`src/rtl/pipe_ctrl_pkg.sv`:
```
`default_nettype none
// ============================================================================
// Module : pipe_ctrl_pkg
// Brief  : Shared types for the pipeline hazard/sequencing control slice.
// Rev    : 1.0 - initial release
// ============================================================================
package pipe_ctrl_pkg;

  typedef enum logic [1:0] {
    RUN      = 2'd0,
    MEM_WAIT = 2'd1,
    SQUASH   = 2'd2
  } hz_state_e;

  localparam logic [4:0] REG_ZERO = 5'd0;

  typedef struct packed {
    logic we;
    logic flush;
  } stage_ctrl_t;

endpackage
`default_nettype wire

```
`src/rtl/hazard_detect.sv`:
```
`default_nettype none
// ============================================================================
// Module : hazard_detect
// Brief  : Combinational load-use comparator between ID sources and ID/EX dest.
// Rev    : 1.0 - initial release
// ============================================================================
module hazard_detect
  import pipe_ctrl_pkg::*;
(
  input  logic [4:0] id_rs,
  input  logic [4:0] id_rt,
  input  logic       id_uses_rt,
  input  logic       idex_mem_read,
  input  logic [4:0] idex_wn,
  output logic       ldu
);

  logic w_rs_hit;
  logic w_rt_hit;

  assign w_rs_hit = (idex_wn == id_rs);
  assign w_rt_hit = id_uses_rt & (idex_wn == id_rt);
  // $0 is hardwired, so a load targeting it never produces a real dependency
  assign ldu      = idex_mem_read & (idex_wn != REG_ZERO) & (w_rs_hit | w_rt_hit);

endmodule
`default_nettype wire

```
`src/rtl/pipe_hazard_ctrl.sv`:
```
`default_nettype none
// ============================================================================
// Module : pipe_hazard_ctrl
// Brief  : PC / stage-register enable and flush sequencer for the 5-stage pipe.
//          Optional perf counters enabled by defining HAZARD_PERF_CNT_EN.
// Rev    : 1.0 - initial release
// ============================================================================
module pipe_hazard_ctrl
  import pipe_ctrl_pkg::*;
#(
  parameter int FLUSH_CYCLES = 1,
  parameter int MEM_TIMEOUT  = 16,
  parameter int CNT_W        = 32
) (
  input  logic             clk,
  input  logic             rst_n,
  input  logic [4:0]       id_rs,
  input  logic [4:0]       id_rt,
  input  logic             id_uses_rt,
  input  logic             idex_mem_read,
  input  logic [4:0]       idex_wn,
  input  logic             exmem_branch,
  input  logic             exmem_zero,
  input  logic             exmem_jump,
  input  logic             exmem_mem_req,
  input  logic             mem_ready,
  output logic             pc_we,
  output logic             ifid_we,
  output logic             ifid_flush,
  output logic             idex_we,
  output logic             idex_flush,
  output logic             exmem_we,
  output logic             exmem_flush,
  output logic             memwb_we,
  output logic             pc_sel_tgt,
  output logic             mem_err
`ifdef HAZARD_PERF_CNT_EN
  ,
  output logic [CNT_W-1:0] stall_cnt,
  output logic [CNT_W-1:0] flush_cnt,
  output logic [CNT_W-1:0] wait_cnt
`endif
);

  localparam int               WAIT_W        = $clog2(MEM_TIMEOUT + 1);
  localparam logic [WAIT_W-1:0] c_wait_max   = WAIT_W'(MEM_TIMEOUT);
  localparam logic [2:0]       c_sq_load     = 3'(FLUSH_CYCLES - 1);
  localparam bit               c_use_squash  = (FLUSH_CYCLES > 1);

  generate
    if (FLUSH_CYCLES < 1 || FLUSH_CYCLES > 7) begin : g_bad_flush_cycles
      $error("pipe_hazard_ctrl: FLUSH_CYCLES must be 1..7");
    end
    if (MEM_TIMEOUT < 2 || MEM_TIMEOUT > 255) begin : g_bad_mem_timeout
      $error("pipe_hazard_ctrl: MEM_TIMEOUT must be 2..255");
    end
    if (CNT_W < 1) begin : g_bad_cnt_w
      $error("pipe_hazard_ctrl: CNT_W must be positive");
    end
  endgenerate

  hz_state_e         r_state;
  hz_state_e         w_state_nxt;
  logic [2:0]        r_sq_cnt;
  logic [2:0]        w_sq_nxt;
  logic [WAIT_W-1:0] r_wait_cnt;
  logic [WAIT_W-1:0] w_wait_nxt;
  logic              r_mem_err;

  logic        w_ldu;
  logic        w_redirect;
  logic        w_mwait;
  logic        w_in_squash;
  logic        w_do_redirect;
  logic        w_do_ldu;
  logic        w_squash_hold;
  logic        w_pc_we;
  logic        w_memwb_we;
  stage_ctrl_t w_ifid;
  stage_ctrl_t w_idex;
  stage_ctrl_t w_exmem;

  hazard_detect u_hazard_detect (
    .id_rs         (id_rs),
    .id_rt         (id_rt),
    .id_uses_rt    (id_uses_rt),
    .idex_mem_read (idex_mem_read),
    .idex_wn       (idex_wn),
    .ldu           (w_ldu)
  );

  assign w_redirect  = exmem_jump | (exmem_branch & exmem_zero);
  assign w_mwait     = exmem_mem_req & ~mem_ready;
  assign w_in_squash = (r_state == SQUASH);

  // mwait beats redirect beats ldu; while squashing, ID holds a flushed NOP
  assign w_do_redirect = ~w_mwait & w_redirect;
  assign w_do_ldu      = ~w_mwait & ~w_redirect & ~w_in_squash & w_ldu;
  assign w_squash_hold = ~w_mwait & ~w_redirect & w_in_squash;

  always_comb begin
    w_pc_we       = ~w_mwait & ~w_do_ldu;
    w_ifid.we     = ~w_mwait & ~w_do_ldu;
    w_ifid.flush  = w_do_redirect | w_squash_hold;
    w_idex.we     = ~w_mwait;
    w_idex.flush  = w_do_redirect | w_do_ldu;
    w_exmem.we    = ~w_mwait;
    w_exmem.flush = w_do_redirect;
    w_memwb_we    = ~w_mwait;

    w_state_nxt = RUN;
    w_sq_nxt    = '0;
    w_wait_nxt  = '0;
    if (w_mwait) begin
      w_state_nxt = MEM_WAIT;
      if (r_state == MEM_WAIT) begin
        w_wait_nxt = (r_wait_cnt == c_wait_max) ? r_wait_cnt : r_wait_cnt + WAIT_W'(1);
      end else begin
        w_wait_nxt = WAIT_W'(1);
      end
    end else if (w_redirect && c_use_squash) begin
      w_state_nxt = SQUASH;
      w_sq_nxt    = c_sq_load;
    end else if (w_in_squash) begin
      w_sq_nxt    = r_sq_cnt - 3'd1;
      w_state_nxt = (r_sq_cnt > 3'd1) ? SQUASH : RUN;
    end
  end

  // Reset forces the safe control pattern combinationally, without waiting for a clock
  assign pc_we       = rst_n & w_pc_we;
  assign ifid_we     = rst_n & w_ifid.we;
  assign ifid_flush  = ~rst_n | w_ifid.flush;
  assign idex_we     = rst_n & w_idex.we;
  assign idex_flush  = ~rst_n | w_idex.flush;
  assign exmem_we    = rst_n & w_exmem.we;
  assign exmem_flush = ~rst_n | w_exmem.flush;
  assign memwb_we    = rst_n & w_memwb_we;
  assign pc_sel_tgt  = rst_n & w_do_redirect;
  assign mem_err     = r_mem_err;

  always_ff @(posedge clk or negedge rst_n) begin
    if (!rst_n) begin
      r_state    <= RUN;
      r_sq_cnt   <= '0;
      r_wait_cnt <= '0;
      r_mem_err  <= 1'b0;
    end else begin
      r_state    <= w_state_nxt;
      r_sq_cnt   <= w_sq_nxt;
      r_wait_cnt <= w_wait_nxt;
      if (w_mwait && (w_wait_nxt == c_wait_max)) begin
        r_mem_err <= 1'b1;
      end
    end
  end

`ifdef HAZARD_PERF_CNT_EN
  logic [CNT_W-1:0] r_stall_cnt;
  logic [CNT_W-1:0] r_flush_cnt;
  logic [CNT_W-1:0] r_wait_ev_cnt;

  always_ff @(posedge clk or negedge rst_n) begin
    if (!rst_n) begin
      r_stall_cnt   <= '0;
      r_flush_cnt   <= '0;
      r_wait_ev_cnt <= '0;
    end else begin
      if (w_do_ldu)      r_stall_cnt   <= r_stall_cnt + CNT_W'(1);
      if (w_do_redirect) r_flush_cnt   <= r_flush_cnt + CNT_W'(1);
      if (w_mwait)       r_wait_ev_cnt <= r_wait_ev_cnt + CNT_W'(1);
    end
  end

  assign stall_cnt = r_stall_cnt;
  assign flush_cnt = r_flush_cnt;
  assign wait_cnt  = r_wait_ev_cnt;
`endif

endmodule
`default_nettype wire

```
`config.mk`:
```
export PLATFORM = asap7
export DESIGN_NAME = pipe_hazard_ctrl
export DESIGN_NICKNAME = d
export VERILOG_FILES = /design/src/rtl/pipe_ctrl_pkg.sv /design/src/rtl/hazard_detect.sv /design/src/rtl/pipe_hazard_ctrl.sv
export SDC_FILE = /design/constraint.sdc
export NUM_CORES = 1
export LEC_CHECK = 0
export CAP_MARGIN = 5
export CORE_MARGIN = 0.75
export CORE_UTILIZATION = 23
export CORNER = WC
export DETAILED_ROUTE_END_ITERATION = 8
export DONT_BUFFER_PORTS = 1
export SYNTH_ARGS = -nofsm -noshare
export SYNTH_HDL_FRONTEND = slang
export SYNTH_SLANG_ARGS = --single-unit
```
`constraint.sdc`:
```
# times in ps, capacitances in fF
create_clock -name clk -period 480 [get_ports clk]
set_input_delay 24 -clock clk [delete_from_list [all_inputs] [get_ports clk]]
set_output_delay 24 -clock clk [all_outputs]
set_load 3 [all_outputs]
```
==> results of run 1 <==
==> final cells by class <==
cell class	count	area, um^2
inverter	9	0.423
multi-input combinational	55	6.59
sequential	11	4.17
tie	11	0.481
tap	50	1.46
clock buffer	4	0.292
fill	215	33.5
timing repair buffer	6	0.437
==> routing by layer <==
layer  vias up  wire length (um)  global-route usage (%)
M3          55                97                    7.27
M5           0                 5                    1.09
M7           -                 0                       0
M4          11                30                    3.13
M1         280                 -                       -
M6           0                 0                       0
M2         378                82                    7.88
==> Yosys cell counts, drive strengths merged <==
cell       number  area [um^2]
AOI21           1        0.117
OR3             1       0.0875
BUF             3        0.219
AO21            1       0.0875
AND3            2        0.175
TIEHI           1       0.0437
OR5             2        0.233
NOR2            3        0.262
OA31            1        0.219
XNOR2           3        0.496
NAND2           5        0.496
AND2            8        0.700
OAI21           4        0.467
INV             9        0.423
OR4             5        0.510
AND5            1        0.292
DFFASRHQN      11         4.17
OA21            5        0.510
XOR2           11         1.76
OR2             2        0.175
==> stage by stage <==
stage | total power, mW | instance area (um^2) | utilization [%]
after floorplan | 0.0220 | 11.9 | -
after global placement | 0.0220 | 13.1 | 27.7
after detailed placement | 0.0221 | 13.1 | 27.7
after CTS | 0.0366 | 13.9 | 29.2
after global routing | 0.0380 | 13.9 | 29.2
final | 0.0362 | 13.9 | 29.2
==> registers in the layout (all words and copies together), names as in the netlist <==
name,count
r_wait_cnt,5
r_sq_cnt,3
r_state,2
mem_err,1
==> cell families (layout without fill, tap and decap cells) <==
family | count (synthesis) | count (layout)
AO/OA/AOI/OAI | 12 | 12
other | 1 | 11
flip-flops | 11 | 11
XOR/XNOR | 14 | 14
AND/OR/NAND/NOR | 29 | 29
buffers and inverters | 12 | 19
==> where the power goes <==
| part | internal (mW) | switching [mW] | total (mW) |
|---|---|---|---|
| clock | 0.00656 | 0.00687 | 0.0134 |
| combinational | 0.00481 | 0.00467 | 0.00957 |
| sequential | 0.0129 | 0.000295 | 0.0132 |
| total | 0.0242 | 0.0118 | 0.0362 |
==> worst paths after layout <==
kind	end	cells after the start
setup / recovery	pc_we	4
hold / removal	r_wait_cnt[4]	3
setup reg to reg	mem_err	4
hold reg to reg	mem_err	1
max in group asynchronous	r_state[0]	3
min in group asynchronous	mem_err	3
==> tightest hold or removal path: stages <==
cell and delay (ps):
BUFx2 22, OR4x1 28, NOR2x1 18
==> flow_metrics.env, run 1 <==
export IMPL_synth_cell_types=23
export IMPL_drc_errors=0
export IMPL_clk_pin_slew_worst_paths_ps=32
export IMPL_max_freq_ghz=2.67
export IMPL_syn2layout_area_growth_pct=21.0
export IMPL_seq_area_frac_synth_pct=36.4
export IMPL_powerDensity_mw_per_mm2=2610
export IMPL_cts_setup_buffers=0
export IMPL_clock_latency_ps=58
export IMPL_slew_headroom_pct=73.1
export IMPL_pin_count=34
export IMPL_nNetsFinal=121
export IMPL_grt_max_degree=12
export IMPL_postCtsResizedCells=0
export IMPL_place_inst=136
export IMPL_crit_required_ps=456
export IMPL_vias=724
export IMPL_max_stage_delay_ps=104
export IMPL_row_count=25
export IMPL_syn_inst=79
export IMPL_drive_above_1_share_pct=44.8
export IMPL_critPathBufInv=1
export IMPL_post_place_ws_ps=131
export IMPL_status="completed"
export IMPL_period_minus_slack_ps=375
export IMPL_grt_pass1_wl_um=367
export IMPL_final_cell_mix="11 x XOR2x2, 11 x DFFASRHQNx1, 11 x TIEHIx1, 10 x BUFx2, 8 x AND2x2"
export IMPL_final_setup_viol_count=0
export IMPL_place_congestion=0.567
export IMPL_synth_xor_xnor_area_share_pct=19.7
export IMPL_worstPathMaxFanout=3
export IMPL_arrival_ps=351
export IMPL_synth_compound_area_share_pct=12.2
export IMPL_die_area_um2=73.2
export IMPL_fin_cells=146
export IMPL_r2r_slack_ps=129
export IMPL_root_buffer="BUFx2"
export IMPL_io_buffers=0
export IMPL_cts_inserted_buffers=3
export IMPL_synth_simple_gate_area_share_pct=25.6
export IMPL_vias_per_cell=4.96
export IMPL_synth_fa_ha_area_share_pct=0
export IMPL_vdd_drop_max_v=0.000518
export IMPL_dp_final_hpwl_um=180
export IMPL_min_path_type="input pin to flip-flop"
export IMPL_clock_sinks=11
export IMPL_die_h_um=8.55
export IMPL_h_tree_depth=1
export IMPL_first_pass_iters=2
export IMPL_drt_total_wl_um=216
export IMPL_cts_path_max_buffers=2
export IMPL_fin_hold_ws_ps=7.15
export IMPL_gr_total_overflow=0
export IMPL_timing_rr_start="r_wait_cnt[1]"
export IMPL_p_leak_nw=124
export IMPL_synth_warnings=1
export IMPL_worstMarginPinSlew_ps=86.2
export IMPL_slowest_stage="DFFASRHQNx1"
export IMPL_die_x_um=8.55
export IMPL_rsz0062_at_grt="false"
export IMPL_ys_seq_elements=11
export IMPL_grt_pass1_vias=776
export IMPL_start_util_pct=24.2
export IMPL_synth_area_um2=11.4
export IMPL_coreArea_um2=47.4
export IMPL_start_kind="flip-flop"
export IMPL_slew_violations=0
export IMPL_avgRoutedWirePerCell_um=1.48
export IMPL_timing_final_ws_setup_ps=105
export IMPL_hold_start="mem_ready"
export IMPL_hold_viol_final=0
export IMPL_cts_tree="done"
export IMPL_globalRouteTotalUtil_pct=3.95
export IMPL_worstSetupPathType="flip-flop to output port"
export IMPL_clock_skew_ps=2.84
export IMPL_drt_first_iter_violations=5
export IMPL_endpoint_kind="output port"
export IMPL_critPathTopFamily="flip-flops"
export IMPL_fin_tns_setup_ps=0
export IMPL_synth_comb_area_leader="simple AND/OR/NAND/NOR gates"
export IMPL_crit_start="r_state[0]"
export IMPL_period_share_pct=78.1
export IMPL_holdBufCountCts=6
export IMPL_postRouteAntennaNets=0
export IMPL_diodes=0
export IMPL_maxCapViolations=0
export IMPL_syn_avg_cell_area_um2=0.145
export IMPL_path_cells="INVx1 > OAI21x1 > OR4x1 > OA21x2"
(Power assumes the default switching activity.)
==> run 2, diff against run 1 <==
- clock period: 480 -> 380 ps (I/O delays scaled with it)
==> run 2 against run 1 <==
Clock power is 28% higher. Non-clock buffer count is 1 higher. Critical path depth stayed put. Sequential power is 26% higher. Utilization is 0.18 points higher. Largest cell class unchanged. Largest power group unchanged.
==> flow_metrics.env, run 2 (synthesized netlist as in run 1, its figures left out) <==
export IMPL_endpoint_kind="output port"
export IMPL_slew_violations=0
export IMPL_nNetsFinal=122
export IMPL_maxCapViolations=0
export IMPL_max_freq_ghz=2.76
export IMPL_min_path_type="input pin to flip-flop"
export IMPL_p_leak_nw=126
export IMPL_status="completed"
export IMPL_powerDensity_mw_per_mm2=3310
export IMPL_pwr_share_clk_pct=37.1
export IMPL_grt_pass1_vias=749
export IMPL_coreArea_um2=47.4
export IMPL_rsz0062_at_grt="false"
export IMPL_drc_errors=0
export IMPL_comb_power_share_pct=27.0
export IMPL_hold_viol_final=0
export IMPL_cts_tree="done"
export IMPL_worstMarginPinSlew_ps=82.0
export IMPL_drive_above_1_share_pct=46.4
export IMPL_die_area_um2=73.2
export IMPL_start_kind="flip-flop"
export IMPL_io_buffers=0
export IMPL_die_h_um=8.55
export IMPL_clock_latency_ps=59
export IMPL_slowest_stage="DFFASRHQNx1"
export IMPL_vdd_drop_max_v=0.000936
export IMPL_crit_required_ps=361
export IMPL_path_cells="INVx2 > OAI21x1 > OR4x1 > OA21x2"
export IMPL_start_util_pct=24.2
export IMPL_drt_first_iter_violations=11
export IMPL_seqPwrFrac_pct=35.9
export IMPL_diodes=0
export IMPL_avgRoutedWirePerCell_um=1.45
export IMPL_wl_m4_um=38
export IMPL_drt_total_wl_um=213
export IMPL_clock_sinks=11
export IMPL_first_pass_iters=2
export IMPL_wl_m3_um=91
export IMPL_max_stage_delay_ps=109
export IMPL_arrival_ps=344
export IMPL_worstSetupPathType="flip-flop to output port"
export IMPL_gr_total_overflow=0
export IMPL_postRouteAntennaNets=0
export IMPL_h_tree_depth=1
export IMPL_clock_skew_ps=4.16
export IMPL_final_setup_viol_count=0
export IMPL_grt_max_degree=12
export IMPL_critPathBufInv=1
export IMPL_worstPathMaxFanout=3
export IMPL_slew_headroom_pct=74.4
export IMPL_period_minus_slack_ps=363
export IMPL_vias_per_cell=5.07
export IMPL_p_int_uw=30.7
export IMPL_swShare_pct=33.1
export IMPL_final_cell_mix="11 x XOR2x2, 11 x BUFx2, 11 x DFFASRHQNx1, 11 x TIEHIx1, 8 x AND2x2"
export IMPL_critPathTopFamily="flip-flops"
export IMPL_root_buffer="BUFx2"
export IMPL_max_flop_register="r_wait_cnt"
export IMPL_period_share_pct=95.4
export IMPL_grt_pass1_wl_um=345
export IMPL_reg_top3="r_wait_cnt x5, r_sq_cnt x3, r_state x2"
export IMPL_dp_final_hpwl_um=180
export IMPL_placed_area_um2=13.2
export IMPL_row_count=25
export IMPL_cts_inserted_buffers=3
export IMPL_vias=745
export IMPL_m2_length_um=78
export IMPL_fill_cells=232
export IMPL_cts_path_max_buffers=2
export IMPL_syn2layout_area_growth_pct=21.8
export IMPL_stdcell_area_um2=13.9
export IMPL_p_switching_uw=15.2
export IMPL_clk_pin_slew_worst_paths_ps=33
export IMPL_globalRouteTotalUtil_pct=3.73
export IMPL_pin_count=34
export IMPL_fin_tns_setup_ps=0
export IMPL_place_congestion=0.565
export IMPL_die_x_um=8.55
export IMPL_largest_register_ffs=5
[run 2: routing by layer]
metal,up-vias,GRT usage (%),share of wire (%)
M1,281,-,-
M2,393,7.35,37
M3,60,6.55,43
M4,11,3.73,18
M5,0,0.749,1.9
M6,0,0,0
M7,-,0,0
[run 2: stage by stage]
step                hold slack [ps]  util (%)  power [mW]  std cells  setup WS (ps)
finish                        0.827      29.4      0.0461        147           17.4
global route                  0.490      29.4      0.0483        147           4.29
CTS                           0.406      29.4      0.0466        147           7.89
detailed placement            -8.90      27.8      0.0280        137           36.2
global placement              -8.84      27.8      0.0279        137           39.6
floorplan                     -9.25         -      0.0277         89           44.9
[run 2: power groups by stage]
stage	registers (mW)	logic (mW)	clock network [mW]
5_1_grt	0.0166	0.0131	0.0186
4_1_cts	0.0165	0.0125	0.0176
3_3_place_gp	0.0170	0.0110	0
6_report	0.0166	0.0124	0.0171
2_1_floorplan	0.0171	0.0107	0
3_5_place_dp	0.0170	0.0110	0
[run 2: layout make-up]
class                      instances  area [um^2]  area share [%]
clock buffer                       4        0.292            2.09
sequential                        11         4.17            29.9
inverter                           9        0.437            3.14
tap                               50         1.46            10.5
multi-input combinational         55         6.59            47.3
tie                               11        0.481            3.45
timing repair buffer               7        0.510            3.66
[run 2: final timing paths]
path	from	endpoint	slack [ps]	cells after the start
setup / recovery	r_state[0]	pc_we	17	4
hold / removal	mem_ready	r_wait_cnt[4]	0.8	3
setup reg to reg	r_wait_cnt[1]	mem_err	37	4
hold reg to reg	mem_err	mem_err	81	1
max in group asynchronous	rst_n	r_state[1]	348	3
min in group asynchronous	rst_n	r_wait_cnt[3]	5	3
[run 2: worst reg2reg max path, delay by kind of cell, from the launching register on]
| kind | cells | stage delay (ps) |
|---|---|---|
| and+or+nand+nor | 2 | 137 |
| DFF | 1 | 122 |
| xor gates and xnor gates | 1 | 40 |
| AOI/OAI and AO/OA | 1 | 19 |
[run 2: timing repair]
item                                    in CTS  in global routing
gates resized for setup                      0                  1
hold buffers                                 6                  0
setup buffers                                0                  0
hold endpoints to repair                    16                  0
endpoints found under the setup margin       0                  2
==> run 3, diff against run 2 <==
==> constraint.sdc (replaced) <==
# times in ps, capacitances in fF
create_clock -name clk -period 380 [get_ports clk]
set_input_delay 19 -clock clk [delete_from_list [all_inputs] [get_ports clk]]
set_output_delay 19 -clock clk [all_outputs]
set_load 0.5 [all_outputs]
==> run 3 against run 2 <==
Clock power about the same. Critical path depth did not move. Clock skew hardly changed. Hold slack gained 0.060 ps. Die area did not move. Combinational power down 12%. Sequential share of layout area about the same. Count of clock-buffer cells in the layout unchanged. First-iteration DRC count stayed put. Wire length shrank 0.47%. Maximum frequency grew 2.6%. Largest cell class unchanged.
==> flow_metrics.env, run 3 (synthesized netlist as in run 1, its figures left out) <==
export IMPL_status="completed"
export IMPL_die_area_um2=73.2
export IMPL_cts_path_max_buffers=2
export IMPL_diodes=0
export IMPL_crit_start="r_state[0]"
export IMPL_p_leak_nw=125
export IMPL_maxCapViolations=0
export IMPL_coreArea_um2=47.4
export IMPL_dp_final_hpwl_um=180
export IMPL_nNetsFinal=122
export IMPL_clock_latency_ps=59
export IMPL_slew_violations=0
export IMPL_period_minus_slack_ps=353
export IMPL_crit_required_ps=361
export IMPL_timing_rr_start="r_wait_cnt[1]"
export IMPL_grt_busiest_layer="M2"
export IMPL_pin_count=34
export IMPL_worstReg2RegEnd="mem_err"
export IMPL_r2r_cells=4
export IMPL_slew_headroom_pct=74.4
export IMPL_clk_pin_slew_worst_paths_ps=33
export IMPL_post_place_ws_ps=36.2
export IMPL_start_kind="flip-flop"
export IMPL_clock_sinks=11
export IMPL_gr_total_overflow=0
export IMPL_clock_skew_ps=4.12
export IMPL_min_path_type="input pin to flip-flop"
export IMPL_postRouteAntennaNets=0
export IMPL_drive_above_1_share_pct=45.4
export IMPL_grt_pass1_vias=749
export IMPL_worstSetupEndpoint="pc_we"
export IMPL_cts_setup_buffers=0
export IMPL_vias=744
export IMPL_powerDensity_mw_per_mm2=3200
export IMPL_reg_top3="r_wait_cnt x5, r_sq_cnt x3, r_state x2"
export IMPL_worstSetupPathType="flip-flop to output port"
export IMPL_io_buffers=0
export IMPL_die_x_um=8.55
export IMPL_grt_pass1_wl_um=345
export IMPL_cts_tree="done"
export IMPL_arrival_ps=334
export IMPL_drt_first_iter_violations=11
export IMPL_m4_usage_pct=3.73
export IMPL_cts_inserted_buffers=3
export IMPL_endpoint_kind="output port"
export IMPL_grt_max_degree=12
export IMPL_postCtsResizedCells=0
export IMPL_die_h_um=8.55
export IMPL_rsz0062_at_grt="false"
export IMPL_r2r_slack_ps=37
export IMPL_timing_final_ws_setup_ps=26.6
export IMPL_syn2layout_area_growth_pct=21.7
export IMPL_worstMarginPinSlew_ps=82.0
export IMPL_worstPathMaxFanout=3
export IMPL_drc_errors=0
export IMPL_row_count=25
export IMPL_root_buffer="BUFx2"
export IMPL_final_cell_mix="11 x XOR2x2, 11 x BUFx2, 11 x DFFASRHQNx1, 11 x TIEHIx1, 8 x AND2x2"
export IMPL_hold_viol_final=0
export IMPL_use_m2_pct=7.35
export IMPL_drt_total_wl_um=212
export IMPL_globalRouteTotalUtil_pct=3.73
export IMPL_place_congestion=0.565
export IMPL_fin_tns_setup_ps=0
export IMPL_h_tree_depth=1
export IMPL_max_flop_register="r_wait_cnt"
export IMPL_avgRoutedWirePerCell_um=1.44
export IMPL_first_pass_iters=2
export IMPL_max_freq_ghz=2.83
export IMPL_vdd_drop_max_v=0.000937
export IMPL_period_share_pct=93.0
export IMPL_largest_register_ffs=5
export IMPL_fill_cells=229
export IMPL_final_setup_viol_count=0
export IMPL_m3_usage_pct=6.55
export IMPL_vias_per_cell=5.06
export IMPL_start_util_pct=24.2
[run 3: cell count changes in the layout (fill, tap and decap cells not counted)]
cell   before  now
INVx1       6    7
INVx2       3    2
[run 3: area by class of cell]
type / count / area, um^2 / share of cell area [%]
flip-flops and latches: 11 / 4.17 / 29.9
clock buffers: 4 / 0.292 / 2.09
multi-input cells: 55 / 6.59 / 47.3
well taps: 50 / 1.46 / 10.5
tie cells: 11 / 0.481 / 3.46
inverters: 9 / 0.423 / 3.04
repair buffers: 7 / 0.510 / 3.66
[run 3: power by group]
part	switching, mW	total [mW]	internal [mW]
sequential	0.000255	0.0165	0.0163
clock	0.00880	0.0171	0.00829
combinational	0.00461	0.0109	0.00616
total	0.0137	0.0445	0.0307
[run 3: worst max-delay path, cell delays in order, from the launching register on]
cell         delay (ps)
DFFASRHQNx1         103
INVx1                42
OAI21x1              20
OR4x1                68
OA21x2               42
[run 3: what timing repair did]
action                                 CTS  global route
hold buffers                             6             0
endpoints found under the hold margin   16             0
setup endpoints to repair                0             0
[run 3: per-stage QoR]
stage               util [%]  hold WS [ps]  instances  instance area (um^2)  total power [mW]
finish                  29.4         0.887        147                  13.9            0.0445
global route            29.4         0.490        147                  13.9            0.0467
CTS                     29.4         0.406        147                  13.9            0.0451
detailed placement      27.8         -8.90        137                  13.2            0.0265
global placement        27.8         -8.84        137                  13.2            0.0264
floorplan                  -         -9.25         89                  11.9            0.0262
[run 3: how the worst min path moves through the flow]
stage | cells after the start | startpoint | slack, ps | end
final | 3 | mem_ready | 0.9 | r_wait_cnt[4]
after CTS | 3 | mem_ready | 0.4 | r_wait_cnt[4]
after detailed placement | 0 | rst_n | -9 | r_wait_cnt[3]
after global placement | 0 | rst_n | -9 | r_wait_cnt[3]
after floorplan | 0 | rst_n | -9 | mem_err
after global routing | 3 | mem_ready | 0.5 | r_wait_cnt[4]
[run 3: routing by layer]
metal / up-vias / wire length, um
M1: 281 / -
M2: 392 / 79
M3: 60 / 89
M4: 11 / 38
M5: 0 / 4
M6: 0 / 0
M7: - / 0
